File: src/rtl/ps2_scan_decoder.sv
// ---------------------------------------------------------------------------
// ps2_scan_decoder
//
// Purpose:
//   Takes 10-bit PS/2 frames from the serial-to-parallel receiver, checks the
//   start and odd-parity bits, and follows the E0 (extended) and F0 (break)
//   prefix bytes. One make/break key event comes out per complete scan
//   sequence, through a one-deep output register with a valid/ready handshake.
//   It sits between the PS/2 frame receiver and the key-mapping/display logic.
//
// Parameters:
//   TIMEOUT_CYC  number of idle clk cycles before a pending prefix is dropped
//   TO_W         width of the timeout counter; TIMEOUT_CYC < 2**TO_W
//
// Ports:
//   clk          in   1   system clock, rising edge
//   res          in   1   asynchronous reset, active-low
//   frame_in     in   10  [0]=start, [8:1]=data LSB first, [9]=odd parity
//   frame_valid  in   1   one-cycle strobe, frame_in is valid this cycle
//   key_ready    in   1   consumer takes the event when key_valid & key_ready
//   key_valid    out  1   event waiting in the output register
//   key_code     out  8   scan code with the prefixes removed
//   key_ext      out  1   1 = the sequence contained E0
//   key_release  out  1   1 = break (F0 seen), 0 = make
//   frame_err    out  1   one-cycle pulse for a bad start bit or bad parity
//   overflow     out  1   sticky; an event was dropped because the register was full
//
// FSM states:
//   state   | meaning
//   --------+------------------------------------------
//   IDLE    | no prefix pending
//   EXT     | E0 received, waiting for the code or F0
//   BRK     | F0 received, waiting for the code
//   EXT_BRK | E0 and F0 received, waiting for the code
// ---------------------------------------------------------------------------
module ps2_scan_decoder #(
  parameter int TIMEOUT_CYC = 50000,
  parameter int TO_W        = 16
) (
  input  logic       clk,
  input  logic       res,
  input  logic [9:0] frame_in,
  input  logic       frame_valid,
  input  logic       key_ready,
  output logic       key_valid,
  output logic [7:0] key_code,
  output logic       key_ext,
  output logic       key_release,
  output logic       frame_err,
  output logic       overflow
);

  typedef enum logic [1:0] {
    IDLE    = 2'd0,
    EXT     = 2'd1,
    BRK     = 2'd2,
    EXT_BRK = 2'd3
  } state_t;

  localparam logic [7:0]      CODE_E0 = 8'hE0;
  localparam logic [7:0]      CODE_F0 = 8'hF0;
  localparam logic [TO_W-1:0] TO_LAST = TO_W'(TIMEOUT_CYC - 1);

  state_t          state;
  state_t          state_nxt;
  logic [TO_W-1:0] to_cnt;
  logic [TO_W-1:0] to_cnt_nxt;

  logic [7:0] data;
  logic       frame_bad;
  logic       is_e0;
  logic       is_f0;
  logic       to_expire;
  logic       emit;
  logic       emit_ext;
  logic       emit_rel;
  logic       pop;

  assign data      = frame_in[8:1];
  // Parity is odd over data plus parity bit, so the reduction-XOR must be 1.
  assign frame_bad = frame_in[0] | ~(^frame_in[9:1]);
  assign is_e0     = (data == CODE_E0);
  assign is_f0     = (data == CODE_F0);
  assign to_expire = (state != IDLE) && (to_cnt == TO_LAST);
  assign pop       = key_valid & key_ready;

  // -------------------------------------------------------------------------
  // Prefix FSM
  // -------------------------------------------------------------------------
  always_ff @(posedge clk or negedge res) begin
    if (!res) begin
      state <= IDLE;
    end else begin
      state <= state_nxt;
    end
  end

  // A frame arriving on the expiry cycle is decoded against the current
  // state, so the frame takes priority over the timeout.
  always_comb begin
    state_nxt = state;
    emit      = 1'b0;
    emit_ext  = 1'b0;
    emit_rel  = 1'b0;
    if (frame_valid) begin
      if (frame_bad) begin
        state_nxt = IDLE;
      end else begin
        unique case (state)
          IDLE: begin
            if (is_e0) begin
              state_nxt = EXT;
            end else if (is_f0) begin
              state_nxt = BRK;
            end else begin
              emit = 1'b1;
            end
          end
          EXT: begin
            if (is_f0) begin
              state_nxt = EXT_BRK;
            end else if (is_e0) begin
              state_nxt = EXT;
            end else begin
              emit      = 1'b1;
              emit_ext  = 1'b1;
              state_nxt = IDLE;
            end
          end
          BRK: begin
            if (is_f0) begin
              state_nxt = BRK;
            end else if (is_e0) begin
              state_nxt = EXT_BRK;
            end else begin
              emit      = 1'b1;
              emit_rel  = 1'b1;
              state_nxt = IDLE;
            end
          end
          EXT_BRK: begin
            if (is_f0 || is_e0) begin
              state_nxt = EXT_BRK;
            end else begin
              emit      = 1'b1;
              emit_ext  = 1'b1;
              emit_rel  = 1'b1;
              state_nxt = IDLE;
            end
          end
          default: begin
            state_nxt = IDLE;
          end
        endcase
      end
    end else if (to_expire) begin
      state_nxt = IDLE;
    end
  end

  // -------------------------------------------------------------------------
  // Prefix timeout: cleared by every frame and held at zero in IDLE, so a
  // stale E0/F0 is discarded only after a quiet period inside a sequence.
  // -------------------------------------------------------------------------
  always_comb begin
    to_cnt_nxt = to_cnt;
    if (frame_valid || state == IDLE || to_expire) begin
      to_cnt_nxt = '0;
    end else begin
      to_cnt_nxt = to_cnt + TO_W'(1);
    end
  end

  always_ff @(posedge clk or negedge res) begin
    if (!res) begin
      to_cnt <= '0;
    end else begin
      to_cnt <= to_cnt_nxt;
    end
  end

  // -------------------------------------------------------------------------
  // Frame error pulse
  // -------------------------------------------------------------------------
  always_ff @(posedge clk or negedge res) begin
    if (!res) begin
      frame_err <= 1'b0;
    end else begin
      frame_err <= frame_valid & frame_bad;
    end
  end

  // -------------------------------------------------------------------------
  // One-deep output register. A pop and a new event on the same edge load the
  // new event directly. An event that arrives while the register is full and
  // not being popped is dropped, and overflow is set.
  // -------------------------------------------------------------------------
  always_ff @(posedge clk or negedge res) begin
    if (!res) begin
      key_valid   <= 1'b0;
      key_code    <= 8'h00;
      key_ext     <= 1'b0;
      key_release <= 1'b0;
      overflow    <= 1'b0;
    end else begin
      if (emit) begin
        if (!key_valid || pop) begin
          key_valid   <= 1'b1;
          key_code    <= data;
          key_ext     <= emit_ext;
          key_release <= emit_rel;
        end else begin
          overflow <= 1'b1;
        end
      end else if (pop) begin
        key_valid <= 1'b0;
      end
    end
  end

endmodule

File: config.mk
export PLATFORM = ihp-sg13g2
export DESIGN_NAME = ps2_scan_decoder
export DESIGN_NICKNAME = d
export VERILOG_FILES = /design/src/rtl/ps2_scan_decoder.sv
export SDC_FILE = /design/constraint.sdc
export NUM_CORES = 1
export LEC_CHECK = 0
export BUFFER_PORTS_ARGS = -buffer_cell sg13g2_buf_2
export CELL_PAD_IN_SITES_DETAIL_PLACEMENT = 0
export CELL_PAD_IN_SITES_GLOBAL_PLACEMENT = 1
export CORE_MARGIN = 25
export CORE_UTILIZATION = 40
export DETAILED_ROUTE_END_ITERATION = 8
export PLACE_DENSITY_LB_ADDON = 0.1
export SLEW_MARGIN = 20
export SYNTH_ARGS = -nofsm -noshare
export SYNTH_HDL_FRONTEND = slang
export SYNTH_SLANG_ARGS = --single-unit
File: constraint.sdc
create_clock -name clk -period 1.4 [get_ports clk]
set_input_delay 0 -clock clk [delete_from_list [all_inputs] [get_ports clk]]
set_output_delay 0 -clock clk [all_outputs]
set_load 0.01 [all_outputs]
File: ihp-sg13g2_excerpts/config.mk
# Excerpt of ihp-sg13g2/config.mk
# The design's config.mk overrides what is set with ?=.
export DONT_USE_CELLS += \
sg13g2_lgcp_1 \
sg13g2_sighold \
sg13g2_slgcp_1 \
sg13g2_dfrbp_2
export IO_PLACER_V ?= Metal2
export IO_PLACER_H ?= Metal3
export CORE_MARGIN ?= 17.5
export PLACE_DENSITY ?= 0.65
export MIN_ROUTING_LAYER    ?= Metal2
export MAX_ROUTING_LAYER    ?= Metal5
File: ihp-sg13g2_excerpts/tech.lef
# Excerpt of ihp-sg13g2/lef/sg13g2_tech.lef
LAYER Metal1
  TYPE ROUTING ;
  DIRECTION HORIZONTAL ;
  PITCH 0.42 ;
  WIDTH 0.16 ;
END Metal1
LAYER Metal2
  TYPE ROUTING ;
  DIRECTION VERTICAL ;
  PITCH 0.48 ;
  WIDTH 0.20 ;
END Metal2
LAYER Metal3
  TYPE ROUTING ;
  DIRECTION HORIZONTAL ;
  PITCH 0.42 ;
  WIDTH 0.20 ;
END Metal3
LAYER Metal4
  TYPE ROUTING ;
  DIRECTION VERTICAL ;
  PITCH 0.48 ;
  WIDTH 0.20 ;
END Metal4
LAYER Metal5
  TYPE ROUTING ;
  DIRECTION HORIZONTAL ;
  PITCH 0.42 ;
  WIDTH 0.20 ;
END Metal5
# Excerpt of ihp-sg13g2/lef/sg13g2_stdcell.lef
SITE CoreSite
  CLASS CORE ;
  SIZE 0.48 BY 3.78 ;
END CoreSite
File: ihp-sg13g2_excerpts/setRC.tcl
# Excerpt of ihp-sg13g2/setRC.tcl
# kohm/um and pF/um, for estimates until the routed wires are extracted.
set_layer_rc -layer Metal2 -resistance 2.53519E-03 -capacitance 1.69121E-04
set_layer_rc -layer Metal3 -resistance 1.54329E-03 -capacitance 1.82832E-04
set_layer_rc -layer Metal4 -resistance 6.31424E-04 -capacitance 1.66454E-04
set_layer_rc -layer Metal5 -resistance 6.84051E-04 -capacitance 8.57431E-05
set_wire_rc -signal -resistance 2.07259E-03 -capacitance 1.73072E-04
set_wire_rc -clock -resistance 2.48603E-03 -capacitance 1.44812E-04
File: ihp-sg13g2_excerpts/cells.lib
/* An excerpt, not the whole library; the values are those that the flow read. It holds, for a
   selection of cell families, the type with the most instances after synthesis (run 1). It also
   covers part of the worst setup path after synthesis (run 1). Some of that path's arcs have their
   delay table, in full. Other cells, attributes and tables are omitted. */
/* ihp-sg13g2/lib/sg13g2_stdcell_typ_1p20V_25C.lib */
library (sg13g2_stdcell_typ_1p20V_25C) {
  delay_model : table_lookup;
  capacitive_load_unit (1,pf);
  leakage_power_unit : "1pW";
  time_unit : "1ns";
  voltage_unit : "1V";
  input_threshold_pct_fall : 50;
  input_threshold_pct_rise : 50;
  nom_temperature : 25;
  nom_voltage : 1.2;
  output_threshold_pct_fall : 50;
  output_threshold_pct_rise : 50;
  slew_lower_threshold_pct_fall : 20;
  slew_lower_threshold_pct_rise : 20;
  slew_upper_threshold_pct_fall : 80;
  slew_upper_threshold_pct_rise : 80;
  operating_conditions (sg13g2_stdcell_typ_1p20V_25C) {
    process : 1;
    temperature : 25;
    voltage : 1.2;
  }
  lu_table_template (TIMING_DELAY_7x7ds1) {
    variable_1 : input_net_transition;
    variable_2 : total_output_net_capacitance;
  }
  cell (sg13g2_and3_1) {
    area : 12.7008;
    pin (X) {
      direction : "output";
      function : "(A*B*C)";
      max_capacitance : 0.3;
      timing () {
        related_pin : "C";
        timing_sense : positive_unate;
        timing_type : combinational;
        cell_rise (TIMING_DELAY_7x7ds1) {
          index_1 ("0.0186, 0.0966, 0.174, 0.3294, 0.6408, 1.263, 2.5074");
          index_2 ("0.001, 0.0234, 0.039, 0.0648, 0.108, 0.18, 0.3");
          values ( \
            "0.102966, 0.178324, 0.22243, 0.294124, 0.413739, 0.612853, 0.944214", \
            "0.132, 0.208011, 0.252019, 0.323793, 0.443281, 0.642261, 0.973695", \
            "0.152779, 0.230248, 0.274508, 0.346346, 0.466001, 0.665074, 0.997022", \
            "0.18448, 0.264937, 0.309197, 0.381143, 0.500783, 0.699853, 1.03113", \
            "0.230182, 0.31692, 0.361601, 0.433694, 0.553215, 0.752401, 1.08406", \
            "0.288852, 0.39, 0.4359, 0.508476, 0.62829, 0.827051, 1.15799", \
            "0.366046, 0.489932, 0.541633, 0.617824, 0.73948, 0.938305, 1.27002" \
          );
        }
      }
    }
    pin (A) {
      direction : "input";
      capacitance : 0.00253572;
    }
    pin (B) {
      direction : "input";
      capacitance : 0.00251441;
    }
    pin (C) {
      direction : "input";
      capacitance : 0.00252248;
    }
  }
  cell (sg13g2_dfrbpq_1) {
    area : 48.9888;
    cell_leakage_power : 510.516;
    pin (Q) {
      direction : "output";
      function : "IQ";
      max_capacitance : 0.3;
      timing () {
        related_pin : "CLK";
        timing_sense : non_unate;
        timing_type : rising_edge;
        cell_rise (TIMING_DELAY_7x7ds1) {
          index_1 ("0.0186, 0.0966, 0.174, 0.3294, 0.6408, 1.263, 2.5074");
          index_2 ("0.001, 0.0234, 0.039, 0.0648, 0.108, 0.18, 0.3");
          values ( \
            "0.156312, 0.221556, 0.264872, 0.336742, 0.456284, 0.655461, 0.98727", \
            "0.193883, 0.259702, 0.303134, 0.374646, 0.494267, 0.693571, 1.02603", \
            "0.219552, 0.28525, 0.328671, 0.400172, 0.519756, 0.718981, 1.05283", \
            "0.258003, 0.323679, 0.367198, 0.438686, 0.558207, 0.75734, 1.0894", \
            "0.313349, 0.378983, 0.422406, 0.494019, 0.613563, 0.812697, 1.14462", \
            "0.389671, 0.455303, 0.498808, 0.570266, 0.689911, 0.889149, 1.22102", \
            "0.492522, 0.55849, 0.601935, 0.673454, 0.793027, 0.992345, 1.32417" \
          );
        }
      }
    }
    pin (CLK) {
      direction : "input";
      capacitance : 0.00276968;
    }
    pin (D) {
      direction : "input";
      capacitance : 0.00141962;
    }
    pin (RESET_B) {
      direction : "input";
      capacitance : 0.00508666;
    }
    ff (IQ,IQN) {
      clear : "RESET_B'";
      clocked_on : "CLK";
      next_state : "D";
    }
  }
  cell (sg13g2_nor2_1) {
    area : 7.2576;
    cell_leakage_power : 82.9235;
    pin (Y) {
      direction : "output";
      function : "!(A+B)";
      max_capacitance : 0.3;
      timing () {
        related_pin : "B";
        timing_sense : negative_unate;
        timing_type : combinational;
        cell_rise (TIMING_DELAY_7x7ds1) {
          index_1 ("0.0186, 0.0966, 0.174, 0.3294, 0.6408, 1.263, 2.5074");
          index_2 ("0.001, 0.0234, 0.039, 0.0648, 0.108, 0.18, 0.3");
          values ( \
            "0.0354437, 0.167884, 0.257977, 0.406183, 0.654438, 1.06774, 1.75696", \
            "0.0583183, 0.203188, 0.293381, 0.442158, 0.690831, 1.10461, 1.79402", \
            "0.0706742, 0.236449, 0.327929, 0.476635, 0.725244, 1.14, 1.82824", \
            "0.0875366, 0.294866, 0.395804, 0.54924, 0.798443, 1.21217, 1.90141", \
            "0.110238, 0.382659, 0.507416, 0.682432, 0.944948, 1.36212, 2.05097", \
            "0.139966, 0.503209, 0.664244, 0.885028, 1.19355, 1.64636, 2.34522", \
            "0.178398, 0.659607, 0.878351, 1.16965, 1.5666, 2.11326, 2.89652" \
          );
        }
      }
    }
    pin (A) {
      direction : "input";
      capacitance : 0.00304068;
    }
    pin (B) {
      direction : "input";
      capacitance : 0.00291906;
    }
  }
  cell (sg13g2_xnor2_1) {
    area : 14.5152;
    cell_leakage_power : 194.767;
    pin (Y) {
      direction : "output";
      function : "!(A^B)";
      max_capacitance : 0.3;
    }
    pin (A) {
      direction : "input";
      capacitance : 0.00562179;
    }
    pin (B) {
      direction : "input";
      capacitance : 0.00508831;
    }
  }
}
# Yosys cells after proc, flatten, opt, wreduce, memory -nomap -nowiden
# Index checks and enable logic that the tools add are counted.
# Widths: inputs -> output; s select.
# totals
register_bits	31
inputBits	14
out_inout_bits	13
# op_classes
addsub	1
eq_ne	8
n_mux	29
bitwise	5
n_reduce_logical	16
# ops
operator	count
$mux 2	9
$add 16x1->16 const B	1
$eq 16x16->1 const B	1
$eq 8x8->1 const B	2
$mux 16	1
$mux 1	15
$reduce_xor 9->1	1
$pmux 2 s4	1
$reduce_and 2->1	4
$reduce_bool 2->1	3
$ne 5x5->1 const B	1
$eq 2x2->1 const B	2
$logic_or 1x1->1	4
$pmux 1 s2	2
$pmux 1 s3	1
$and 1x1->1	2
$eq 2x1->1 const B	1
$logic_not 2->1	1
$ne 2x1->1 const B	1
$not 1->1	2
$reduce_or 2->1	1
$logic_and 1x1->1	1
$logic_not 1->1	1
$or 1x1->1	1

# Depth between registers and ports, before layout
# Gate-level depths: netlist (run 1).
# logic_depth
word_depth	8
ltp_mapped	9

# Worst setup path after synthesis (run 1)
# Ideal clock, no wire load.
# synth_timing
path_kind	reg-to-reg
from	reg to_cnt[0]
to	reg to_cnt[15]
setup_time_ps	121
arrival_ps	1236
setup_slack_ps	43
path_stages_with_launch	8
n_path_buf	0
synth_period_minus_slack_ps	1357
cell_sequence	dfrbpq_1 -> and4_1 -> and3_1 -> and4_1 -> and3_1 -> nand4_1 -> xor2_1 -> nor2_1
# synth_via
elab_chain_len	4
elab_cells_between_ends	5
cone_classes	add/sub (1); eq/ne (1); mux (1); reduce/logical (2)
# synth_lines
element	line_no	source
start, declared	66	logic [TO_W-1:0] to_cnt;
start signal, assigned	178	to_cnt <= to_cnt_nxt;
branches (longest 3 deep; another with $add 16x1->16)	--	
$mux 16 *	167	if (frame_valid || state == IDLE || to_expire) begin
named net to_cnt_nxt[15]	67	logic [TO_W-1:0] to_cnt_nxt;
# Mark *: on every way through the listed nets, which the timed path passes.
# A chain may end at the register's enable or synchronous reset.

# Worst setup path after layout (run 1)
# layout_timing
from	in frame_in[6]
to	reg frame_err
# layout_via
elab_chain_len	4
# layout_lines
element	line_no	source
start, declared	42	input logic [9:0] frame_in,
$reduce_xor 9->1	81	assign frame_bad = frame_in[0] | ~(^frame_in[9:1]);
$not 1->1	81	
$or 1x1->1	81	
$and 1x1->1	189	frame_err <= frame_valid & frame_bad;
end signal, assigned	189	
end, declared	49	output logic frame_err,
# No other way between the ends.

# Use of the excerpt's cells after synthesis (run 1)
# synth_cell_usage
lib_cell	count	area_um2
dfrbpq_1	31	1518.7
nor2_1	23	166.9
xnor2_1	15	217.7
and3_1	2	25.4
other types (21)	90	972.5
all cells	161	2901.2

# Slew, load and delay along the worst setup path after synthesis (run 1)
# Ideal clock, no wire load.
# synth_launch
path_kind	reg-to-reg
launch_clk_at_ns	0.0000
# synth_path_arcs
lib_cell	pins	edge_in_out	input_transition_ns	load_pF	cell_delay_ns
dfrbpq_1	CLK to Q	rise to rise	0.0000	0.0169	0.1935
and4_1	B to X	rise to rise	0.0780	0.0131	0.1952
and3_1	C to X	rise to rise	0.0777	0.0170	0.1791
and4_1	D to X	rise to rise	0.0854	0.0108	0.1999
and3_1	C to X	rise to rise	0.0690	0.0144	0.1671
nand4_1	D to Y	rise to fall	0.0759	0.0050	0.1346
xor2_1	B to X	fall to fall	0.1008	0.0028	0.1185
nor2_1	B to Y	fall to rise	0.0525	0.0014	0.0479
# synth_capture
arrival_ns	1.2358
t_required_ns	1.2786
setup_slack_ns	0.0427

==> results of run 1 <==
-- logic make-up (layout without fill, tap and decap cells) --
| kind of cell | Yosys count | in the layout | synth area share |
|---|---|---|---|
| simple gates | 64 | 64 | 0.194 |
| compound gates | 18 | 18 | 0.0581 |
| xor+xnor | 26 | 26 | 0.130 |
| mux | 10 | 10 | 0.0632 |
| flops | 31 | 31 | 0.523 |
| buf+inv | 12 | 79 | 0.0306 |
-- layout by cell type (no fill, tap or decap), types with 4 or more instances in the layout --
cell type and count:
and2_1 4, buf_1 24, buf_2 29, buf_4 10
dfrbpq_1 31, dlygate4sd3_1 7, inv_1 9, mux2_1 9
nand2_1 12, nand3_1 7, nor2_1 23, o21ai_1 12
xnor2_1 15, xor2_1 11
-- area by class of cell --
type                       instances  area [sq um]
clock inverter                     1          5.44
timing repair buffer              61           566
inverter                           8          43.5
multi-input combinational        118          1300
sequential                        31          1520
clock buffer                       9           131
fill                             426          3460
-- stage by stage --
stage	setup WS [ps]	instance area (sq um)	setup TNS (ps)	utilization	power, mW
global placement	-43.2	3220	-295	0.458	1.77
CTS	34.5	3470	0	0.494	2.23
floorplan	42.7	2900	0	-	1.60
detailed placement	-66.9	3220	-420	0.458	1.77
global route	-29.0	3570	-29.0	0.508	2.33
finish	54.2	3570	0	0.508	2.22
-- tightest hold or removal path, cell delays in order --
cell     delay, ps
buf_2           80
o21ai_1         70
o21ai_1         60
-- state kept, by name, indices dropped and copies added (netlist names) --
register	cells
frame_err	1
key_code	8
key_ext	1
key_release	1
key_valid	1
overflow	1
state	2
to_cnt	16
-- per-layer routing --
layer | vias to the layer above | track usage | wire [um]
Metal5 | - | 0 | 0
Metal4 | 0 | 0 | 52
Metal3 | 7 | 0.0628 | 2110
Metal2 | 531 | 0.110 | 3020
Metal1 | 701 | - | -
-- power breakdown --
part	internal [mW]	switching, mW
combinational	0.210	0.179
sequential	1.35	0.0408
clock	0.236	0.200
-- path summary, 6_finish.rpt --
path	from	end	slack [ps]	depth (start not counted)
setup / recovery	frame_in[6]	frame_err	50	10
hold / removal	frame_in[1]	key_code[0]	20	3
setup reg to reg	to_cnt[2]	to_cnt[15]	110	7
hold reg to reg	key_ext	key_ext	320	1
max in group asynchronous	res	key_code[5]	610	4
min in group asynchronous	res	overflow	360	2
-- timing repair --
item | in CTS | in global routing
setup endpoints to repair | 0 | 21
endpoints found under the hold margin | 10 | 0
hold buffers | 7 | 0
setup buffers | 0 | 11
gates resized for setup | 0 | 5
==> flow_metrics.py, run 1 <==
metrics = {
    "outcome": {
        "outcome": "completed",
    },
    "floorplan": {
        "die_h_um": 135,
        "die_w_um": 135,
        "die-area_sq_um": 18300,
        "tap_cells": 0,
        "pin_count": 27,
        "core_sq_um": 7030,
        "start_util": 0.413,
        "num_rows": 22,
    },
    "timing": {
        "hold_viol": 0,
        "hold-worst-slack_ps": 19.6,
        "finalSetupViolations": 0,
        "drv_fanout": 0,
        "slew_viol_final": 0,
        "finalClockSkew_ps": 3.41,
        "slew_headroom": 0.909,
        "max_slew.worst_pin.slew_ps": 228,
        "fmax_mhz": 743,
        "fin_crit_sh": 0.961,
        "fin_crit_ps": 1350,
    },
    "clock_tree": {
        "h-tree-depth": 3,
        "clock_sinks": 31,
        "cts-root-buf": "buf_4",
        "cts_tree": "built",
        "insertion_delay_ps": 220,
        "cts_inserted_buffers": 9,
        "clk_pin_slew_ps": 40,
        "clockBufferDepth": 2,
    },
    "worst_setup_path": {
        "cp_top_family": "XOR/XNOR gates",
        "path_cells": "buf_2 > xnor2_1 > xnor2_1 > xnor2_1 > buf_2 > xnor2_1 > xnor2_1 > xnor2_1 > a21oi_2 > dlygate4sd3_1",
        "critPathMaxFanout": 3,
        "crit_path_end_kind": "register",
        "arrival_ps": 1450,
        "crit_top_cell": "xnor2_1",
        "required_ps": 1500,
        "criticalPathCategory": "input port to register",
        "critPathMaxStageDelay_ps": 390,
        "crit_slowest_cell": "dlygate4sd3_1",
        "crit_buf_inv": 3,
        "crit_path_start_kind": "input port",
    },
    "route": {
        "first_pass_iters": 4,
        "drt_iter0_drc": 27,
        "wl_per_cell_um": 22.7,
        "wl_um": 5180,
        "drc": 0,
        "num_vias": 1239,
        "detail-route-antenna-nets": 0,
        "viasPerCell": 5.43,
    },
    "power": {
        "ir_worst_vdd_mv": 4.71,
        "p_per_area_nw_per_um2": 622,
        "power_leakage_nw": 231,
    },
    "synthesis": {
        "yosys.area.top_type_share": 0.523,
        "synthFlopType": "dfrbpq_1",
        "syn_nets": 175,
        "synth.avg_cell_area_sq_um": 18.0,
        "synth_top_area_cell": "dfrbpq_1",
        "ys_top_cells_by_area": "dfrbpq_1, xnor2_1, nor2_1",
        "yosys_warnings": 1,
        "synthDistinctLibCells": 25,
        "synth_common_cells": "dfrbpq_1, nor2_1, xnor2_1",
        "yosysMostFrequentCell": "dfrbpq_1",
        "syn_area_sq_um": 2900,
        "synth_cells": 161,
        "ys_seq_area_frac": 0.523,
        "synth_seq_cells": 31,
    },
    "cells_and_area": {
        "antenna_cells": 0,
        "area_delta_synth_final_pct": 23.0,
        "nNetsFinal": 243,
        "fin_cells": 228,
        "drive_gt1_frac": 0.189,
    },
    "placed_design": {
        "port_buffers": 26,
        "hpwlAfterDp_um": 3960,
        "place_congestion": 0.511,
        "place_inst": 200,
    },
    "global_route": {
        "gr-total-overflow": 0,
        "antenna_found_initial": 0,
        "grt_max_degree": 9,
        "grt.total_usage": 0.0419,
        "grt_pass1_vias": 1304,
        "grt_pass1_wl_um": 8190,
    },
    "run": {
        "drv_cap": 0,
    },
    "hold_path": {
        "hold_path_class": "input port to register",
    },
}
Note: power is estimated with default switching activity, not from simulation.
==> run 2, diff against run 1 <==
==> constraint.sdc (replaced) <==
create_clock -name clk -period 1.4 [get_ports clk]
set_input_delay 0.07 -clock clk [delete_from_list [all_inputs] [get_ports clk]]
set_output_delay 0.07 -clock clk [all_outputs]
set_load 0.01 [all_outputs]
==> run 2 against run 1 <==
Effect of this change:
- combinational power decreased by 6.2%
- global-route usage decreased by 0.073 points
- sequential cell count unchanged
- critical path type is now register to register
- worst setup slack improved by 48 ps
- wire length shrank 3.3%
- largest cell class unchanged
==> flow_metrics.py, run 2 (synthesized netlist as in run 1, its figures left out) <==
metrics = {
    "cells_and_area": {
        "layout_commonest_cell": "dfrbpq_1",
        "final_cell_mix": "dfrbpq_1, buf_2, nor2_1",
        "multi_input_area_sq_um": 1310,
        "seqCellArea_sq_um": 1520,
        "antenna_cells": 0,
        "drive_gt1_frac": 0.206,
        "largest_register_ffs": 16,
        "top_register": "to_cnt",
        "fin_cells": 214,
        "largestRegisters": "to_cnt x16, key_code x8, state x2",
        "nNetsFinal": 229,
        "fillers": 435,
        "area_delta_synth_final_pct": 17.4,
    },
    "clock_tree": {
        "cts_inserted_buffers": 9,
        "h-tree-depth": 3,
        "cts-root-buf": "buf_4",
        "cts_hold_buf": 0,
        "clock_sinks": 31,
        "cts_tree": "built",
        "clockBufferDepth": 2,
        "insertion_delay_ps": 220,
        "clk_pin_slew_ps": 40,
    },
    "worst_setup_path": {
        "worstRegToRegCells": 7,
        "startpoint": "to_cnt[3]",
        "endpoint": "to_cnt[15]",
        "regToRegSetupSlack_ps": 100,
        "arrival_ps": 1390,
        "crit_path_end_kind": "register",
        "r2r-end": "to_cnt[15]",
        "timing.rr.start": "to_cnt[3]",
        "criticalPathCategory": "register to register",
        "required_ps": 1500,
        "critPathMaxFanout": 4,
        "crit_path_start_kind": "register",
    },
    "global_route": {
        "grt_max_degree": 9,
        "grt.total_usage": 0.0411,
        "grt_pass1_wl_um": 8080,
        "antenna_found_initial": 0,
        "grt_pass1_vias": 1325,
        "gr-total-overflow": 0,
    },
    "floorplan": {
        "pin_count": 27,
        "die_h_um": 135,
        "tap_cells": 0,
        "die_w_um": 135,
        "start_util": 0.413,
        "die-area_sq_um": 18300,
        "num_rows": 22,
        "core_sq_um": 7030,
    },
    "route": {
        "viasPerCell": 5.70,
        "wl_um": 5010,
        "metal2_length_um": 2850,
        "drc": 0,
        "route.metal3.wl_um": 2080,
        "detail-route-antenna-nets": 0,
        "wl_metal4_um": 80,
        "wl_per_cell_um": 23.4,
        "drt_iter0_drc": 42,
        "first_pass_iters": 4,
        "num_vias": 1220,
    },
    "placed_design": {
        "place_ws_ps": -124,
        "port_buffers": 26,
        "place_congestion": 0.509,
        "hpwlAfterDp_um": 3950,
        "place_inst": 200,
    },
    "timing": {
        "max_slew.worst_pin.slew_ps": 248,
        "fmax_mhz": 771,
        "fin_crit_ps": 1300,
        "setup_ws_ps": 103,
        "finalClockSkew_ps": 2.40,
        "slew_headroom": 0.901,
        "hold_viol": 0,
        "finalSetupViolations": 0,
        "hold-worst-slack_ps": 49.6,
        "drv_fanout": 0,
        "fin_tns_setup_ps": 0,
        "slew_viol_final": 0,
        "fin_crit_sh": 0.927,
    },
    "hold_path": {
        "hold_path_class": "input port to register",
    },
    "power": {
        "power_leakage_nw": 239,
        "finalPower_mw": 2.20,
        "ir_worst_vdd_mv": 6.70,
        "p_per_area_nw_per_um2": 644,
    },
    "outcome": {
        "outcome": "completed",
    },
    "run": {
        "drv_cap": 0,
    },
}
run 2: worst max-delay path: stages, from the launching register on:
cell	delay, ps
dfrbpq_1	190
and4_1	180
and3_1	140
and4_1	190
and3_2	180
nand4_1	110
xor2_1	130
nor2_1	60
run 2: layout make-up:
cell class / count / area share
Inverter: 8 / 0.0128
Multi-Input combinational cell: 118 / 0.383
Clock buffer: 9 / 0.0383
Clock inverter: 1 / 0.00160
Sequential cell: 31 / 0.447
Timing Repair Buffer: 47 / 0.117
run 2: layer usage:
metal,vias up,share of wire,global-route usage
Metal2,529,0.57,0.103
Metal4,0,0.016,0.00154
Metal5,-,0,0
Metal3,14,0.42,0.0646
Metal1,677,-,-
run 2: stage by stage:
stage | instance area [sq um] | utilization
4_1_cts | 3350 | 0.478
2_1_floorplan | 2900 | -
6_report | 3410 | 0.485
3_3_place_gp | 3220 | 0.458
3_5_place_dp | 3220 | 0.458
5_1_grt | 3410 | 0.485
run 2: power breakdown:
| part | switching (mW) | internal (mW) |
|---|---|---|
| sequential | 0.0420 | 1.35 |
| clock | 0.197 | 0.236 |
| combinational | 0.174 | 0.192 |
run 2: worst min path at each step:
| stage | startpoint | end | slack, ps | depth (start not counted) |
|---|---|---|---|---|
| CTS | frame_in[0] | frame_err | 40 | 3 |
| detailed placement | frame_in[1] | key_code[0] | 270 | 3 |
| global route | frame_in[0] | frame_err | 40 | 3 |
| finish | frame_in[0] | frame_err | 50 | 3 |
| global placement | frame_in[1] | key_code[0] | 270 | 3 |
| floorplan | frame_in[5] | state[0] | 150 | 1 |
run 2: what timing repair did:
action	in CTS	in global routing
setup buffers	0	4
resized for setup	0	7
setup endpoints to repair	0	21
==> run 3, diff against run 2 <==
--- a/config.mk
+++ b/config.mk
@@ -9,7 +9,7 @@
 export CELL_PAD_IN_SITES_DETAIL_PLACEMENT = 0
 export CELL_PAD_IN_SITES_GLOBAL_PLACEMENT = 1
 export CORE_MARGIN = 25
-export CORE_UTILIZATION = 40
+export CORE_UTILIZATION = 41
 export DETAILED_ROUTE_END_ITERATION = 8
 export PLACE_DENSITY_LB_ADDON = 0.1
 export SLEW_MARGIN = 20
==> run 3 against run 2 <==
Effect of this change:
- critical path depth did not move
- via count fell by 0.33%
- largest power group unchanged
- sequential power barely moved
- count of clock-buffer cells in the layout did not move
- total power rose by 0.62%
- worst hold slack got worse by 8.6 ps
- worst setup slack improved by 9.4 ps
- global-route usage rose by 0.20 points
==> flow_metrics.py, run 3 (synthesized netlist as in run 1, its figures left out) <==
metrics = {
    "outcome": {
        "outcome": "completed",
    },
    "global_route": {
        "gr-total-overflow": 0,
        "grt_pass1_wl_um": 8340,
        "grt_max_degree": 9,
        "grt.total_usage": 0.0431,
        "grt_pass1_vias": 1313,
        "antenna_found_initial": 0,
    },
    "cells_and_area": {
        "largestRegisters": "to_cnt x16, key_code x8, state x2",
        "nNetsFinal": 231,
        "largest_register_ffs": 16,
        "final_cell_mix": "dfrbpq_1, buf_2, nor2_1",
        "layout_commonest_cell": "dfrbpq_1",
        "fin_cells": 216,
        "drive_gt1_frac": 0.194,
        "fillers": 381,
        "top_register": "to_cnt",
        "antenna_cells": 0,
        "area_delta_synth_final_pct": 17.8,
    },
    "clock_tree": {
        "clockBufferDepth": 2,
        "insertion_delay_ps": 230,
        "cts_hold_buf": 0,
        "h-tree-depth": 3,
        "cts_tree": "built",
        "clock_sinks": 31,
        "clk_pin_slew_ps": 40,
        "cts-root-buf": "buf_4",
        "cts_inserted_buffers": 9,
    },
    "placed_design": {
        "place_inst": 203,
        "place_congestion": 0.476,
        "hpwlAfterDp_um": 3950,
        "place_ws_ps": -20.6,
        "port_buffers": 26,
    },
    "worst_setup_path": {
        "criticalPathCategory": "register to register",
        "r2r-end": "to_cnt[15]",
        "crit_path_end_kind": "register",
        "timing.rr.start": "to_cnt[2]",
        "startpoint": "to_cnt[2]",
        "required_ps": 1500,
        "regToRegSetupSlack_ps": 110,
        "critPathMaxFanout": 4,
        "arrival_ps": 1390,
        "worstRegToRegCells": 7,
        "crit_path_start_kind": "register",
        "endpoint": "to_cnt[15]",
    },
    "floorplan": {
        "core_sq_um": 6630,
        "die_w_um": 134,
        "die-area_sq_um": 18000,
        "tap_cells": 0,
        "num_rows": 21,
        "die_h_um": 134,
        "pin_count": 27,
        "start_util": 0.438,
    },
    "timing": {
        "slew_viol_final": 0,
        "fin_crit_ps": 1290,
        "fmax_mhz": 776,
        "setup_ws_ps": 112,
        "slew_headroom": 0.908,
        "rsz0062_at_grt": "false",
        "max_slew.worst_pin.slew_ps": 230,
        "hold_viol": 0,
        "finalSetupViolations": 0,
        "fin_crit_sh": 0.920,
        "drv_fanout": 0,
        "finalClockSkew_ps": 4.45,
    },
    "power": {
        "p_per_area_nw_per_um2": 646,
        "ir_worst_vdd_mv": 9.05,
        "power_leakage_nw": 218,
    },
    "route": {
        "wl_um": 5020,
        "drc": 0,
        "wl_per_cell_um": 23.3,
        "drt_iter0_drc": 49,
        "viasPerCell": 5.63,
        "detail-route-antenna-nets": 0,
        "first_pass_iters": 4,
        "num_vias": 1216,
    },
    "hold_path": {
        "whs_path_depth": 3,
        "hold_path_class": "input port to register",
    },
    "run": {
        "drv_cap": 0,
    },
}
## run 3: changes by cell type in the layout (fill, tap and decap cells not counted), sizes merged
cell  previous run  this run
buf             56        58
## run 3: layout make-up
| cell class | count | area, sq um | share of cell area |
|---|---|---|---|
| Clock inverter | 1 | 5.44 | 0.00159 |
| Clock buffer | 9 | 131 | 0.0382 |
| Timing Repair Buffer | 49 | 421 | 0.123 |
| Inverter | 8 | 43.5 | 0.0127 |
| Sequential cell | 31 | 1520 | 0.446 |
| Multi-Input combinational cell | 118 | 1290 | 0.378 |
## run 3: critical path: stages (launching register included)
cell	delay (ps)
dfrbpq_2	200
and4_1	170
and3_1	130
and4_1	190
and3_2	180
nand4_1	110
xor2_1	120
nor2_1	60
## run 3: layer usage
layer,global-route usage,wire [um],share of wire,vias to the layer above
Metal5,0,0,0,-
Metal4,0,51,0.010,0
Metal3,0.0646,2020,0.40,6
Metal2,0.114,2950,0.59,526
Metal1,-,-,-,684
## run 3: per-stage QoR
step / setup TNS [ps] / hold WS [ps] / power, mW / utilization / instance area, sq um
4_1_cts: 0 / 35.6 / 2.24 / 0.511 / 3390
3_3_place_gp: 0 / 277 / 1.78 / 0.491 / 3260
3_5_place_dp: -108 / 281 / 1.79 / 0.491 / 3260
2_1_floorplan: 0 / 151 / 1.60 / - / 2900
6_report: 0 / 41.1 / 2.21 / 0.516 / 3420
5_1_grt: 0 / 26.8 / 2.32 / 0.516 / 3420
## run 3: worst min-delay path by stage
stage / start / to / slack [ps]
floorplan: frame_in[5] / state[0] / 150
global placement: frame_valid / frame_err / 280
detailed placement: frame_valid / frame_err / 280
CTS: frame_valid / frame_err / 40
global route: frame_in[4] / key_code[3] / 30
finish: frame_valid / frame_err / 40
## run 3: repair_timing
item                                    in CTS  in global routing
gates resized for setup                      0                  4
setup buffers                                0                  3
endpoints found under the hold margin        0                  0
endpoints found under the setup margin       0                 10
## run 3: report_power, final
part / total [mW] / switching [mW] / internal (mW)
combinational: 0.372 / 0.174 / 0.198
sequential: 1.39 / 0.0399 / 1.35
clock: 0.444 / 0.208 / 0.236
total: 2.21 / 0.422 / 1.79
